File: config.mk
export PLATFORM = ihp-sg13g2
export DESIGN_NAME = ahb_mbox
export DESIGN_NICKNAME = d
export VERILOG_FILES = /design/src/rtl/mbox_pkg.sv /design/src/rtl/mbox_fifo.sv /design/src/rtl/ahb_mbox.sv
export SDC_FILE = /design/constraint.sdc
export NUM_CORES = 1
export LEC_CHECK = 0
export BUFFER_PORTS_ARGS = -buffer_cell sg13g2_buf_2
export CAP_MARGIN = 20
export CORE_ASPECT_RATIO = 0.6
export CORE_UTILIZATION = 30
export CTS_CLUSTER_DIAMETER = 50
export DETAILED_ROUTE_END_ITERATION = 8
export PLACE_DENSITY = 0.51
export SETUP_SLACK_MARGIN = 0.15
export SYNTH_ARGS = -nofsm -noshare
export SYNTH_HDL_FRONTEND = slang
export SYNTH_SLANG_ARGS = --single-unit
File: constraint.sdc
create_clock -name clk -period 1.6 [get_ports clk]
set_clock_uncertainty 0.1 [all_clocks]
set_input_delay 0.32 -clock clk [delete_from_list [all_inputs] [get_ports clk]]
set_output_delay 0.32 -clock clk [all_outputs]
set_load 0.02 [all_outputs]
File: src/rtl/mbox_pkg.sv
// Shared constants for the AHB mailbox: register offsets, FSM states, STATUS fields.
package mbox_pkg;

  localparam int unsigned OFF_HALT   = 32'h00;
  localparam int unsigned OFF_PUTC   = 32'h04;
  localparam int unsigned OFF_CYC_LO = 32'h08;
  localparam int unsigned OFF_CYC_HI = 32'h0C;
  localparam int unsigned OFF_STATUS = 32'h10;

  localparam logic [1:0] ST_IDLE = 2'd0;
  localparam logic [1:0] ST_WAIT = 2'd1;
  localparam logic [1:0] ST_ERR1 = 2'd2;
  localparam logic [1:0] ST_ERR2 = 2'd3;

  localparam int unsigned STAT_USED_LSB = 0;
  localparam int unsigned STAT_FREE_LSB = 8;
  localparam int unsigned STAT_FIELD_W  = 8;

  localparam logic [2:0] HSIZE_WORD = 3'd2;

endpackage

File: src/rtl/mbox_fifo.sv
// Power-of-two character FIFO with valid/ready style push/pop and occupancy count.
module mbox_fifo #(
  parameter int unsigned DEPTH = 8,
  parameter int unsigned WIDTH = 8
) (
  input  logic                     clk,
  input  logic                     rst_n,
  input  logic                     push_i,
  input  logic [WIDTH-1:0]         data_i,
  output logic                     full_o,
  input  logic                     pop_i,
  output logic [WIDTH-1:0]         data_o,
  output logic                     empty_o,
  output logic [$clog2(DEPTH):0]   count_o
);

  localparam int unsigned AW = $clog2(DEPTH);
  localparam int unsigned CW = AW + 1;

  logic [WIDTH-1:0] mem_q [DEPTH];
  logic [AW-1:0]    wr_ptr_q, wr_ptr_d;
  logic [AW-1:0]    rd_ptr_q, rd_ptr_d;
  logic [CW-1:0]    count_q, count_d;
  logic             do_push, do_pop;

  assign empty_o = (count_q == '0);
  assign full_o  = (count_q == CW'(DEPTH));
  assign count_o = count_q;
  assign data_o  = empty_o ? '0 : mem_q[rd_ptr_q];

  // A push into a full FIFO is only allowed when a pop frees the slot this cycle.
  assign do_pop  = pop_i && !empty_o;
  assign do_push = push_i && (!full_o || do_pop);

  always_comb begin
    wr_ptr_d = wr_ptr_q;
    rd_ptr_d = rd_ptr_q;
    count_d  = count_q;
    if (do_push) wr_ptr_d = wr_ptr_q + AW'(1);
    if (do_pop)  rd_ptr_d = rd_ptr_q + AW'(1);
    if (do_push && !do_pop)      count_d = count_q + CW'(1);
    else if (!do_push && do_pop) count_d = count_q - CW'(1);
  end

  always_ff @(posedge clk or negedge rst_n) begin
    if (!rst_n) begin
      wr_ptr_q <= '0;
      rd_ptr_q <= '0;
      count_q  <= '0;
    end else begin
      wr_ptr_q <= wr_ptr_d;
      rd_ptr_q <= rd_ptr_d;
      count_q  <= count_d;
    end
  end

  always_ff @(posedge clk) begin
    if (do_push) mem_q[wr_ptr_q] <= data_i;
  end

endmodule

File: src/rtl/ahb_mbox.sv
// AHB-Lite simulation mailbox: HALT/PUTC sinks, 64-bit cycle counter with
// coherent hi/lo reads, and FIFO status.
module ahb_mbox
  import mbox_pkg::*;
#(
  parameter int unsigned FIFO_DEPTH = 8,
  parameter int unsigned ADDR_W     = 8
) (
  input  logic              clk,
  input  logic              rst_n,
  input  logic              hsel,
  input  logic [ADDR_W-1:0] haddr,
  input  logic [1:0]        htrans,
  input  logic              hwrite,
  input  logic [2:0]        hsize,
  input  logic [31:0]       hwdata,
  input  logic              hready,
  output logic              hreadyout,
  output logic [31:0]       hrdata,
  output logic              hresp,
  output logic              putc_valid,
  output logic [7:0]        putc_data,
  input  logic              putc_ready,
  output logic              halt,
  output logic [31:0]       halt_code
);

  localparam int unsigned CNT_W = $clog2(FIFO_DEPTH) + 1;

  logic [1:0]       state_q, state_d;
  logic             dph_q, dph_d;
  logic             dph_putc_q, dph_putc_d;
  logic [63:0]      cyc_q;
  logic [31:0]      shadow_q, shadow_d;
  logic [31:0]      hrdata_q, hrdata_d;
  logic             halt_q, halt_d;
  logic [31:0]      halt_code_q, halt_code_d;

  logic             fifo_full, fifo_empty;
  logic [CNT_W-1:0] fifo_count;
  logic [7:0]       fifo_data;

  logic             accept_c, legal_c, is_putc_c, is_cyc_lo_c;
  logic [31:0]      rvalue_c, status_c;
  logic             putc_pend_c, push_c, pop_c, stall_c, hreadyout_c;

  mbox_fifo #(
    .DEPTH (FIFO_DEPTH),
    .WIDTH (8)
  ) u_fifo (
    .clk     (clk),
    .rst_n   (rst_n),
    .push_i  (push_c),
    .data_i  (hwdata[7:0]),
    .full_o  (fifo_full),
    .pop_i   (pop_c),
    .data_o  (fifo_data),
    .empty_o (fifo_empty),
    .count_o (fifo_count)
  );

  always_comb begin
    status_c = '0;
    status_c[STAT_FREE_LSB +: STAT_FIELD_W] = STAT_FIELD_W'(FIFO_DEPTH) - STAT_FIELD_W'(fifo_count);
    status_c[STAT_USED_LSB +: STAT_FIELD_W] = STAT_FIELD_W'(fifo_count);
  end

  // Address-phase decode: legality and read value are resolved before the data phase.
  always_comb begin
    legal_c     = 1'b0;
    rvalue_c    = '0;
    is_putc_c   = (haddr == ADDR_W'(OFF_PUTC));
    is_cyc_lo_c = (haddr == ADDR_W'(OFF_CYC_LO));
    if (haddr == ADDR_W'(OFF_HALT)) begin
      legal_c = hwrite && (hsize == HSIZE_WORD);
    end else if (is_putc_c) begin
      legal_c = hwrite && (hsize <= HSIZE_WORD);
    end else if (is_cyc_lo_c) begin
      legal_c  = !hwrite && (hsize == HSIZE_WORD);
      rvalue_c = cyc_q[31:0];
    end else if (haddr == ADDR_W'(OFF_CYC_HI)) begin
      legal_c  = !hwrite && (hsize == HSIZE_WORD);
      rvalue_c = shadow_q;
    end else if (haddr == ADDR_W'(OFF_STATUS)) begin
      legal_c  = !hwrite && (hsize == HSIZE_WORD);
      rvalue_c = status_c;
    end
  end

  assign pop_c       = !fifo_empty && putc_ready;
  assign putc_pend_c = ((state_q == ST_IDLE) && dph_q && dph_putc_q) || (state_q == ST_WAIT);
  assign push_c      = putc_pend_c && (!fifo_full || pop_c);
  assign stall_c     = putc_pend_c && !push_c;
  assign hreadyout_c = (state_q != ST_ERR1) && !stall_c;
  assign accept_c    = hsel && htrans[1] && hready && hreadyout_c;

  always_comb begin
    state_d     = state_q;
    dph_d       = 1'b0;
    dph_putc_d  = dph_putc_q;
    hrdata_d    = '0;
    shadow_d    = shadow_q;
    halt_d      = halt_q;
    halt_code_d = halt_code_q;

    // HALT is sticky: only the first write lands.
    if ((state_q == ST_IDLE) && dph_q && !dph_putc_q && !halt_q) begin
      halt_d      = 1'b1;
      halt_code_d = hwdata;
    end

    case (state_q)
      ST_ERR1: state_d = ST_ERR2;
      default: begin
        if (stall_c)                   state_d = ST_WAIT;
        else if (accept_c && !legal_c) state_d = ST_ERR1;
        else                           state_d = ST_IDLE;
      end
    endcase

    if (accept_c && legal_c) begin
      dph_d      = hwrite;
      dph_putc_d = is_putc_c;
      if (!hwrite) hrdata_d = rvalue_c;
      if (!hwrite && is_cyc_lo_c) shadow_d = cyc_q[63:32];
    end
  end

  always_ff @(posedge clk or negedge rst_n) begin
    if (!rst_n) begin
      state_q     <= ST_IDLE;
      dph_q       <= 1'b0;
      dph_putc_q  <= 1'b0;
      cyc_q       <= '0;
      shadow_q    <= '0;
      hrdata_q    <= '0;
      halt_q      <= 1'b0;
      halt_code_q <= '0;
    end else begin
      state_q     <= state_d;
      dph_q       <= dph_d;
      dph_putc_q  <= dph_putc_d;
      cyc_q       <= cyc_q + 64'd1;
      shadow_q    <= shadow_d;
      hrdata_q    <= hrdata_d;
      halt_q      <= halt_d;
      halt_code_q <= halt_code_d;
    end
  end

  assign hreadyout  = hreadyout_c;
  assign hresp      = (state_q == ST_ERR1) || (state_q == ST_ERR2);
  assign hrdata     = hrdata_q;
  assign putc_valid = !fifo_empty;
  assign putc_data  = fifo_data;
  assign halt       = halt_q;
  assign halt_code  = halt_code_q;

endmodule

==> results.md, run 1 <==
- Outcome: finished clean
- Final worst setup slack: 22.3 ps
- TritonCTS clock tree: built
- Final Hold Vio Count: 0
- Die Ht: 232 um
- Synth Flop Type: dfrbpq_1
- Number of maximum-capacitance violations: 0
- Clk root buf: buf_16
- Crit-path most repeated cell: buf_8
- Crit share post-route: a little over nine tenths
- Sequential area share after synthesis: about three fifths
- CTS Buf Count: 44
- Relative slew slack: 88.3%
- Max-fanout violation count: 0
- Nets: roughly 1300
- H-Tree Depth: 3
- Syn_area_per_cell: 22.6 um^2
- Setup Crit Path Kind: reg -> out
- Core Box Area: between 60000 and 70000 um^2
- Slowest-stage cell, CP: dfrbpq_2
- Worst Path Arrival: about 1200 ps
- Residual DRC: 0
- Required time of the critical path: 1180 ps
- Core Util, Final: between 40% and 50%
- Max Fclk: around 630 MHz
- Largest fanout on the critical path: 7
- Ant. Diodes: 0
- Setup violators final: 0
- Metal3 WL: approximately 19000 um
- Power per cell area: approximately 760 nW/um^2
- Metal2 Routed Length: 18900 um
- WL Metal4: ~310 um
- RSZ-0062 raised after global routing: yes
- Setup WS pre-CTS: -132 ps
- Total power: roughly 20 mW
- Min cycle time layout: ~1600 ps
- Critical Path Max Stage Delay: around 270 ps
- Worst Tran Pin Value: just under 300 ps
- Grt total ovfl: 0
- Number of global-route vias before repair: a little over 8000
- Final non-filler cell total: 1274
- WL/cell: ~30 um
- Via count: around 7200
- 1st-pass router iterations: 4
- Total GRT Usage: slightly below 6%
- Fill count: 3711
- Die width: ~360 um
- Yosys warns: 1
- Crit path launch type: flip-flop
- Worst-path clk slew: 20 ps
- Cells after Synth: roughly 860
- Cell Chain, Critical Path: buf_8, mux4_1, nand2_1, a21oi_2, buf_8
- Worst-skew pair later-pin latency: 270 ps
- IO Count: between 100 and 150
- DP Wirelength: between 20000 and 30000 um
- Worst Hold Class: in -> reg
- Layout area overhead: 34.6%
- Violation count after the first detailed-route iteration: ~270
- Die ar.: 84700 um^2
- Hold_ws: 143 ps
- Critical Path Sink Type: output pin
- Crit-path leading delay family: flip-flops
- Initial antenna violation count: 0
- Slew Viols, Final: 0
- Routed WL: about 38000 um
- Share of layout cells above drive strength 1: about 29%
- Global-route wire length before repair: roughly 58000 um
- Cts hold-fix bufs: 0
- Static Leak: between 2000 and 3000 nW
- Worst path buffer plus inverter count: 2
- Synth cell types: 33
- Placed insts: roughly 1200
- GPL Wtd Cong: between 0.4 and 0.5
- Starting density of the core: about 31%
- Cell Area, Synth: 19500 um^2
- Maximum VDD drop: about 15 mV
- FP Rows: between 50 and 60
- Largest net degree at the start of global routing: 9
- CTS Buffer Depth: 3
- Antenna-violating nets left: 0
- CTS Sinks: ~240
- Tap Count: 0
- PortBufs: 125
- Mean number of vias per cell: ~5.7
- Yosys reg bits: around 240
## cell usage after synthesis (6+ instances only)
cell type / count / area, um^2
a21oi_1: 36 / 327
nor2b_1: 22 / 200
buf_2: 12 / 109
xor2_1: 25 / 363
o21ai_1: 10 / 90.7
or2_1: 6 / 54.4
a22oi_1: 10 / 108
nor4_1: 8 / 87.1
mux2_1: 140 / 2540
nand4_1: 17 / 185
nand2_1: 50 / 363
nor3_1: 30 / 272
dfrbpq_1: 239 / 11700
nand3_1: 27 / 245
inv_1: 23 / 125
buf_1: 49 / 356
nor2_1: 34 / 247
and2_1: 12 / 109
mux4_1: 16 / 610
buf_8: 6 / 142
xnor2_1: 46 / 668
nand2b_1: 13 / 118
## repair_timing
action	CTS	global route
pin swaps	58	27
resized for setup	115	51
setup buffers	29	15
setup endpoints to repair	180	187
## routing by layer
layer	vias up	GRT usage, %	part of all wire [%]
Metal5	-	0	0
Metal4	0	0.0449	0.82
Metal3	26	11.1	49
Metal2	3280	12.4	50
Metal1	3933	-	-
## kinds of logic after synthesis
kind of cell / share of synthesized area [%]
XOR/XNOR: 5.28
AO/OA/AOI/OAI: 2.91
multiplexers: 16.2
AND/OR/NAND/NOR: 11.6
flip-flops: 60.0
buffers and inverters: 3.97
other: 0.0372
## report_power, final
part / total, mW / switching, mW / internal (mW)
Clock: 6.80 / 2.05 / 4.75
Sequential: 9.73 / 0.366 / 9.37
Combinational: 3.38 / 1.35 / 2.03
Total: 19.9 / 3.76 / 16.1
## worst register-to-register path, delay by kind of cell (launching register included)
| kind | cells | stage delay, ps |
|---|---|---|
| xor+xnor | 1 | 130 |
| buf+inv | 4 | 470 |
| flops | 1 | 180 |
| simple gates | 4 | 570 |
## final cells by class
class	instances	area [um^2]	area share (%)
inverters	23	140	0.532
multi-input cells	530	7460	28.4
clock inverters	12	79.8	0.304
repair buffers	353	4030	15.4
flip-flops and latches	239	11700	44.6
clock buffers	53	2360	8.99
tie cells	64	464	1.77
## metrics by stage
step | area (um^2) | TNS (ps)
after floorplan | 20000 | 0
after global placement | 22300 | -3610
after detailed placement | 22300 | -2930
after CTS | 25700 | -166
after global routing | 26200 | -3180
final | 26200 | 0
## placed cells by master (no fill, tap or decap), types with 25 or more instances in the layout
| master | netlist | final |
|---|---|---|
| dfrbpq_1 | 239 | 237 |
| nand3_1 | 27 | 27 |
| nor3_2 | 5 | 33 |
| tiehi | 1 | 64 |
| inv_1 | 23 | 27 |
| buf_8 | 6 | 47 |
| buf_1 | 49 | 138 |
| nand2_1 | 50 | 40 |
| xnor2_1 | 46 | 46 |
| xor2_1 | 25 | 25 |
| buf_16 | 0 | 61 |
| mux2_1 | 140 | 140 |
| buf_2 | 12 | 148 |
## worst paths after layout
check / from / to / slack [ps] / depth (start not counted)
min reg2reg: cyc_q[63] / cyc_q[63] / 180 / 1
max in group asynchronous: rst_n / halt_code[25] / 690 / 3
max reg2reg: cyc_q[2] / cyc_q[63] / 30 / 9
min: hwdata[15] / halt_code[15] / 140 / 2
min in group asynchronous: rst_n / hrdata[6] / 210 / 1
max: u_fifo.rd_ptr_q[0] / putc_data[7] / 20 / 5
## flip-flops by register name, summed over array words and instances (netlist names)
| name | count |
|---|---|
| cyc_q | 64 |
| u_fifo.mem_q | 64 |
| halt_code | 32 |
| hrdata | 32 |
| shadow_q | 32 |
| u_fifo.count_o | 4 |
| u_fifo.rd_ptr_q | 3 |
| u_fifo.wr_ptr_q | 3 |
| state_q | 2 |
| dph_putc_q | 1 |
| dph_q | 1 |
| halt | 1 |
Power figures use the tool's default switching activity.
==> inputs of run 2 (changes only) <==
--- a/config.mk
+++ b/config.mk
@@ -7,12 +7,15 @@
 export LEC_CHECK = 0
 export BUFFER_PORTS_ARGS = -buffer_cell sg13g2_buf_2
 export CAP_MARGIN = 20
+export CELL_PAD_IN_SITES_DETAIL_PLACEMENT = 0
+export CELL_PAD_IN_SITES_GLOBAL_PLACEMENT = 1
 export CORE_ASPECT_RATIO = 0.6
-export CORE_UTILIZATION = 30
+export CORE_UTILIZATION = 40
 export CTS_CLUSTER_DIAMETER = 50
 export DETAILED_ROUTE_END_ITERATION = 8
-export PLACE_DENSITY = 0.51
+export PLACE_DENSITY = 0.74
 export SETUP_SLACK_MARGIN = 0.15
+export SKIP_CTS_REPAIR_TIMING = 1
 export SYNTH_ARGS = -nofsm -noshare
 export SYNTH_HDL_FRONTEND = slang
 export SYNTH_SLANG_ARGS = --single-unit
==> results.md, run 2 (synthesis results as in run 1) <==
- Outcome: finished clean
- PortBufs: 125 (unchanged)
- Largest net degree at the start of global routing: 9 (unchanged)
- FP Rows: 44 (-14%)
- Setup WS pre-CTS: -110 ps (+21.9 ps)
- H-Tree Depth: 3 (unchanged)
- Final non-filler cell total: 1243 (-2.4%)
- Post-DP Area: 22000 um^2 (-1.0%)
- Hold path cells: 2 (unchanged)
- Mean number of vias per cell: 5.67 (-0.27%)
- Slew Viols, Final: 0 (unchanged)
- Critical path startpoint: u_fifo.rd_ptr_q[0]
- Routed WL: 36400 um (-4.4%)
- Grt total ovfl: 0 (unchanged)
- Relative slew slack: 90.0% (+1.7 points)
- Maximum VDD drop: 13.6 mV (-11%)
- Max Fclk: 651 MHz (+2.7%)
- Setup TNS: 0 ps (unchanged)
- Initial antenna violation count: 0 (unchanged)
- Most frequent cells in the layout: dfrbpq_1 (234), buf_2 (146), mux2_1 (140)
- Core Util, Final: 53.6% (+12 points)
- RSZ-0062 raised after global routing: yes
- TritonCTS clock tree: built
- Antenna-violating nets left: 0 (unchanged)
- Final worst setup slack: 64.3 ps (+42.0 ps)
- Total power: 19.6 mW (-1.4%)
- Power per cell area: 773 nW/um^2 (+1.9%)
- Crit path launch type: flip-flop
- Final Hold Vio Count: 0 (unchanged)
- 1st-pass router iterations: 4 (unchanged)
- Clk root buf: buf_16
- Reg2reg start: cyc_q[1]
- Commonest non-fill, non-tap cell in the layout: dfrbpq_1
- Biggest registers after layout: cyc_q: 64 flops, u_fifo.mem_q: 64 flops
- Tap Count: 0 (unchanged)
- Number of maximum-capacitance violations: 0 (unchanged)
- Layout area overhead: 30.2%
- Max-fanout violation count: 0 (unchanged)
- Worst Path Arrival: 1120 ps (-40 ps)
- Multi-input logic area: 7290 um^2 (-2.2%)
- WL/cell: 29.3 um (-2.1%)
- Total GRT Usage: 7.13% (+1.3 points)
- Hold path start: hwdata[21]
- Starting density of the core: 41.2% (+10 points)
- Core Box Area: 47300 um^2 (-25%)
- Placed insts: 1155 (-0.86%)
- Static Leak: 1570 nW (-38%)
- Required time of the critical path: 1180 ps (about the same)
- Violation count after the first detailed-route iteration: 255 (-6.3%)
- Worst Hold Class: in -> reg
- Hold_ws: 145 ps (+1.82 ps)
- Min cycle time layout: 1540 ps (-42.0 ps)
- Crit share post-route: 96.0% (-2.6 points)
- GPL Wtd Cong: 0.565 (+26%)
- Fill count: 2458 (-34%)
- Critical Path Sink Type: output pin
- Post-route cell area: 25400 um^2 (-3.2%)
- Worst-skew pair later-pin latency: 270 ps (about the same)
- CTS Buffer Depth: 3 (unchanged)
- CTS Buf Count: 42 (-4.5%)
- Largest fanout on the critical path: 6 (-1)
- Setup Crit Path Kind: reg -> out
- Global-route wire length before repair: 54300 um (-6.4%)
- Share of layout cells above drive strength 1: 26.1% (-2.6 points)
- Via count: 7044 (-2.7%)
- FF+latch area: 11700 um^2 (about the same)
- Worst R2R Path Depth: 10 (+1)
- Residual DRC: 0 (unchanged)
- Nets: 1279 (-2.1%)
- Worst-path clk slew: 20 ps (about the same)
- IO Count: 127 (unchanged)
- Die width: 320 um (-12%)
- Die Ht: 206 um (-11%)
- Ant. Diodes: 0 (unchanged)
- CTS Sinks: 239 (unchanged)
- Number of global-route vias before repair: 7794 (-5.5%)
- Die ar.: 65900 um^2 (-22%)
- DP Wirelength: 27500 um (-4.7%)
- Worst Tran Pin Value: 251 ps (-41.8 ps)
- Setup violators final: 0 (unchanged)
==> run 2: worst max-delay path, stage by stage, from the launching register on <==
cell and delay, ps:
dfrbpq_2 250, buf_8 130, mux4_1 240, nand2_2 50
a21oi_2 80, buf_8 90
==> run 2: final cells by class <==
type	instances	share of cell area, %
Multi-Input combinational cell	530	28.7
Timing Repair Buffer	328	13.5
Tie cell	64	1.83
Sequential cell	239	46.1
Inverter	23	0.507
Clock buffer	53	9.21
Clock inverter	6	0.157
==> run 2: power breakdown <==
part / switching (mW) / internal, mW / total, mW
clock network: 1.99 / 4.69 / 6.68
logic: 1.28 / 1.93 / 3.20
registers: 0.381 / 9.37 / 9.75
total: 3.65 / 16.0 / 19.6
==> run 2: routing by layer <==
metal	vias up	part of all wire, %	global-route usage, %	routed length, um
Metal1	3868	-	-	-
Metal2	3139	48	15.0	17600
Metal3	37	51	13.6	18600
Metal4	0	0.43	0	157
Metal5	-	0	0	0
==> run 2: worst paths after layout <==
check / slack [ps] / endpoint
worst max-delay path: 60 / putc_data[1]
worst min-delay path: 140 / halt_code[21]
worst max register to register: 60 / cyc_q[56]
worst min register to register: 170 / cyc_q[63]
max in group asynchronous: 720 / hrdata[6]
min in group asynchronous: 270 / cyc_q[52]
==> inputs of run 3 (changes only) <==
--- a/config.mk
+++ b/config.mk
@@ -6,14 +6,14 @@
 export NUM_CORES = 1
 export LEC_CHECK = 0
 export BUFFER_PORTS_ARGS = -buffer_cell sg13g2_buf_2
-export CAP_MARGIN = 20
+export CAP_MARGIN = 10
 export CELL_PAD_IN_SITES_DETAIL_PLACEMENT = 0
 export CELL_PAD_IN_SITES_GLOBAL_PLACEMENT = 1
 export CORE_ASPECT_RATIO = 0.6
 export CORE_UTILIZATION = 40
 export CTS_CLUSTER_DIAMETER = 50
 export DETAILED_ROUTE_END_ITERATION = 8
-export PLACE_DENSITY = 0.74
+export PLACE_DENSITY = 0.71
 export SETUP_SLACK_MARGIN = 0.15
 export SKIP_CTS_REPAIR_TIMING = 1
 export SYNTH_ARGS = -nofsm -noshare
==> constraint.sdc (replaced) <==
create_clock -name clk -period 1.95 [get_ports clk]
set_clock_uncertainty 0.1 [all_clocks]
set_input_delay 0.39 -clock clk [delete_from_list [all_inputs] [get_ports clk]]
set_output_delay 0.39 -clock clk [all_outputs]
set_load 0.02 [all_outputs]
==> results.md, run 3 (synthesis results as in run 1) <==
- Global-route wire length before repair: 53900 um (-0.62%)
- Critical Path Max Stage Delay: 210 ps (-40 ps)
- GPL Wtd Cong: 0.575 (+1.8%)
- Die width: 320 um (unchanged)
- TritonCTS clock tree: built
- Routed WL: 35900 um (-1.5%)
- CTS Buf Count: 42 (unchanged)
- Tap Count: 0 (unchanged)
- RSZ-0062 raised after global routing: no
- Total GRT Usage: 7.13% (about the same)
- PortBufs: 125 (unchanged)
- CTS Sinks: 239 (unchanged)
- Mean number of vias per cell: 5.85 (+3.2%)
- Worst-skew pair later-pin latency: 260 ps (about the same)
- Slowest-stage cell, CP: nand4_1
- Slew Viols, Final: 0 (unchanged)
- Antenna-violating nets left: 0 (unchanged)
- Static Leak: 1630 nW (+3.8%)
- Die ar.: 65900 um^2 (unchanged)
- Min cycle time layout: 1680 ps
- Post-route cell area: 23900 um^2 (-5.9%)
- Largest net degree at the start of global routing: 9 (unchanged)
- Nets: 1202 (-6.0%)
- Relative slew slack: 88.5% (-1.5 points)
- Hold path start: cyc_q[56]
- FP Rows: 44 (unchanged)
- Reg2reg start: state_q[0]
- Worst Hold Class: reg -> reg
- Biggest registers after layout: cyc_q: 64 flops, u_fifo.mem_q: 64 flops
- Max Fclk: 595 MHz
- Share of layout cells above drive strength 1: 19.6% (-6.5 points)
- Clk root buf: buf_16
- Via count: 6822 (-3.2%)
- Violation count after the first detailed-route iteration: 244 (-4.3%)
- Worst Path Arrival: 1720 ps (+600 ps)
- Crit share post-route: between 80% and 90%
- Setup Crit Path Kind: reg -> reg
- Worst Tran Pin Value: 289 ps (+38.3 ps)
- Worst R2R Setup Slack: 270 ps (+200 ps)
- Layout area overhead: 22.5%
- Number of global-route vias before repair: 7656 (-1.8%)
- Largest fanout on the critical path: 8 (+2)
- Ant. Diodes: 0 (unchanged)
- Commonest non-fill, non-tap cell in the layout: dfrbpq_1
- IO Count: 127 (unchanged)
- Starting density of the core: 41.2% (unchanged)
- Core Box Area: 47300 um^2 (unchanged)
- Crit path launch type: flip-flop
- Worst-path clk slew: 20 ps (about the same)
- Residual DRC: 0 (unchanged)
- Max-fanout violation count: 0 (unchanged)
- Initial antenna violation count: 0 (unchanged)
- Crit-path most repeated cell: buf_2
- Setup TNS: 0 ps (unchanged)
- 1st-pass router iterations: 4 (unchanged)
- Final Hold Vio Count: 0 (unchanged)
- H-Tree Depth: 3 (unchanged)
- Setup violators final: 0 (unchanged)
- DP Wirelength: 27200 um (-1.2%)
- Post-DP Area: 21400 um^2 (-2.9%)
- Grt total ovfl: 0 (unchanged)
- Maximum VDD drop: 7.95 mV (-42%)
- Most frequent cells in the layout: dfrbpq_1 (236), mux2_1 (140), buf_2 (139)
- CTS Buffer Depth: 3 (unchanged)
- Critical Path Sink Type: flip-flop
- Power per cell area: 647 nW/um^2 (-16%)
- Outcome: finished clean
- Required time of the critical path: 1990 ps (+810 ps)
- Number of maximum-capacitance violations: 0 (unchanged)
- Critical path startpoint: state_q[0]
- Cell Chain, Critical Path: nand2b_2, nand4_1, buf_2, nor4_2, nand3_1, buf_8, buf_2, mux2_1
- Die Ht: 206 um (unchanged)
- WL/cell: 30.8 um (+5.0%)
## run 3: final timing paths
path / end / depth (start not counted)
max: shadow_q[27] / 8
min in group asynchronous: halt_code[25] / 1
min reg2reg: cyc_q[56] / 1
max in group asynchronous: cyc_q[9] / 4
min: cyc_q[56] / 1
max reg2reg: shadow_q[27] / 8
## run 3: critical path: cells and delay by family, from the launching register on
kind                   cells  cell delay [ps]
and+or+nand+nor            4              700
muxes                      1              150
buffers and inverters      3              420
DFF                        1              200
## run 3: area by class of cell
type | count | area, um^2
sequential | 239 | 11700
tie | 64 | 464
inverter | 23 | 125
timing repair buffer | 251 | 2220
clock inverter | 9 | 72.6
fill | 2582 | 23400
multi-input combinational | 530 | 7050
clock buffer | 50 | 2250
## run 3: per-stage QoR
step / total power, mW / setup slack [ps] / instances / utilization [%] / hold slack, ps
detailed placement: 10.2 / 99.9 / 1096 / 45.2 / 180
finish: 15.5 / 269 / 1166 / 50.5 / 185
global placement: 10.1 / 126 / 1096 / 45.2 / 180
CTS: 15.5 / 5.25 / 1155 / 50.1 / 175
floorplan: 9.49 / 282 / 926 / - / 156
global route: 16.0 / 147 / 1166 / 50.5 / 174
## run 3: layer usage
metal / wire, um / part of all wire [%] / track usage (%) / vias to the layer above
Metal5: 0 / 0 / 0 / -
Metal4: 209 / 0.58 / 0 / 0
Metal3: 19300 / 54 / 14.2 / 31
Metal2: 16400 / 46 / 14.2 / 3076
Metal1: - / - / - / 3715
## run 3: power by group
group | internal [mW] | switching (mW)
Sequential | 7.69 | 0.310
Combinational | 1.19 | 0.931
Clock | 3.71 | 1.64
Total | 12.6 | 2.88
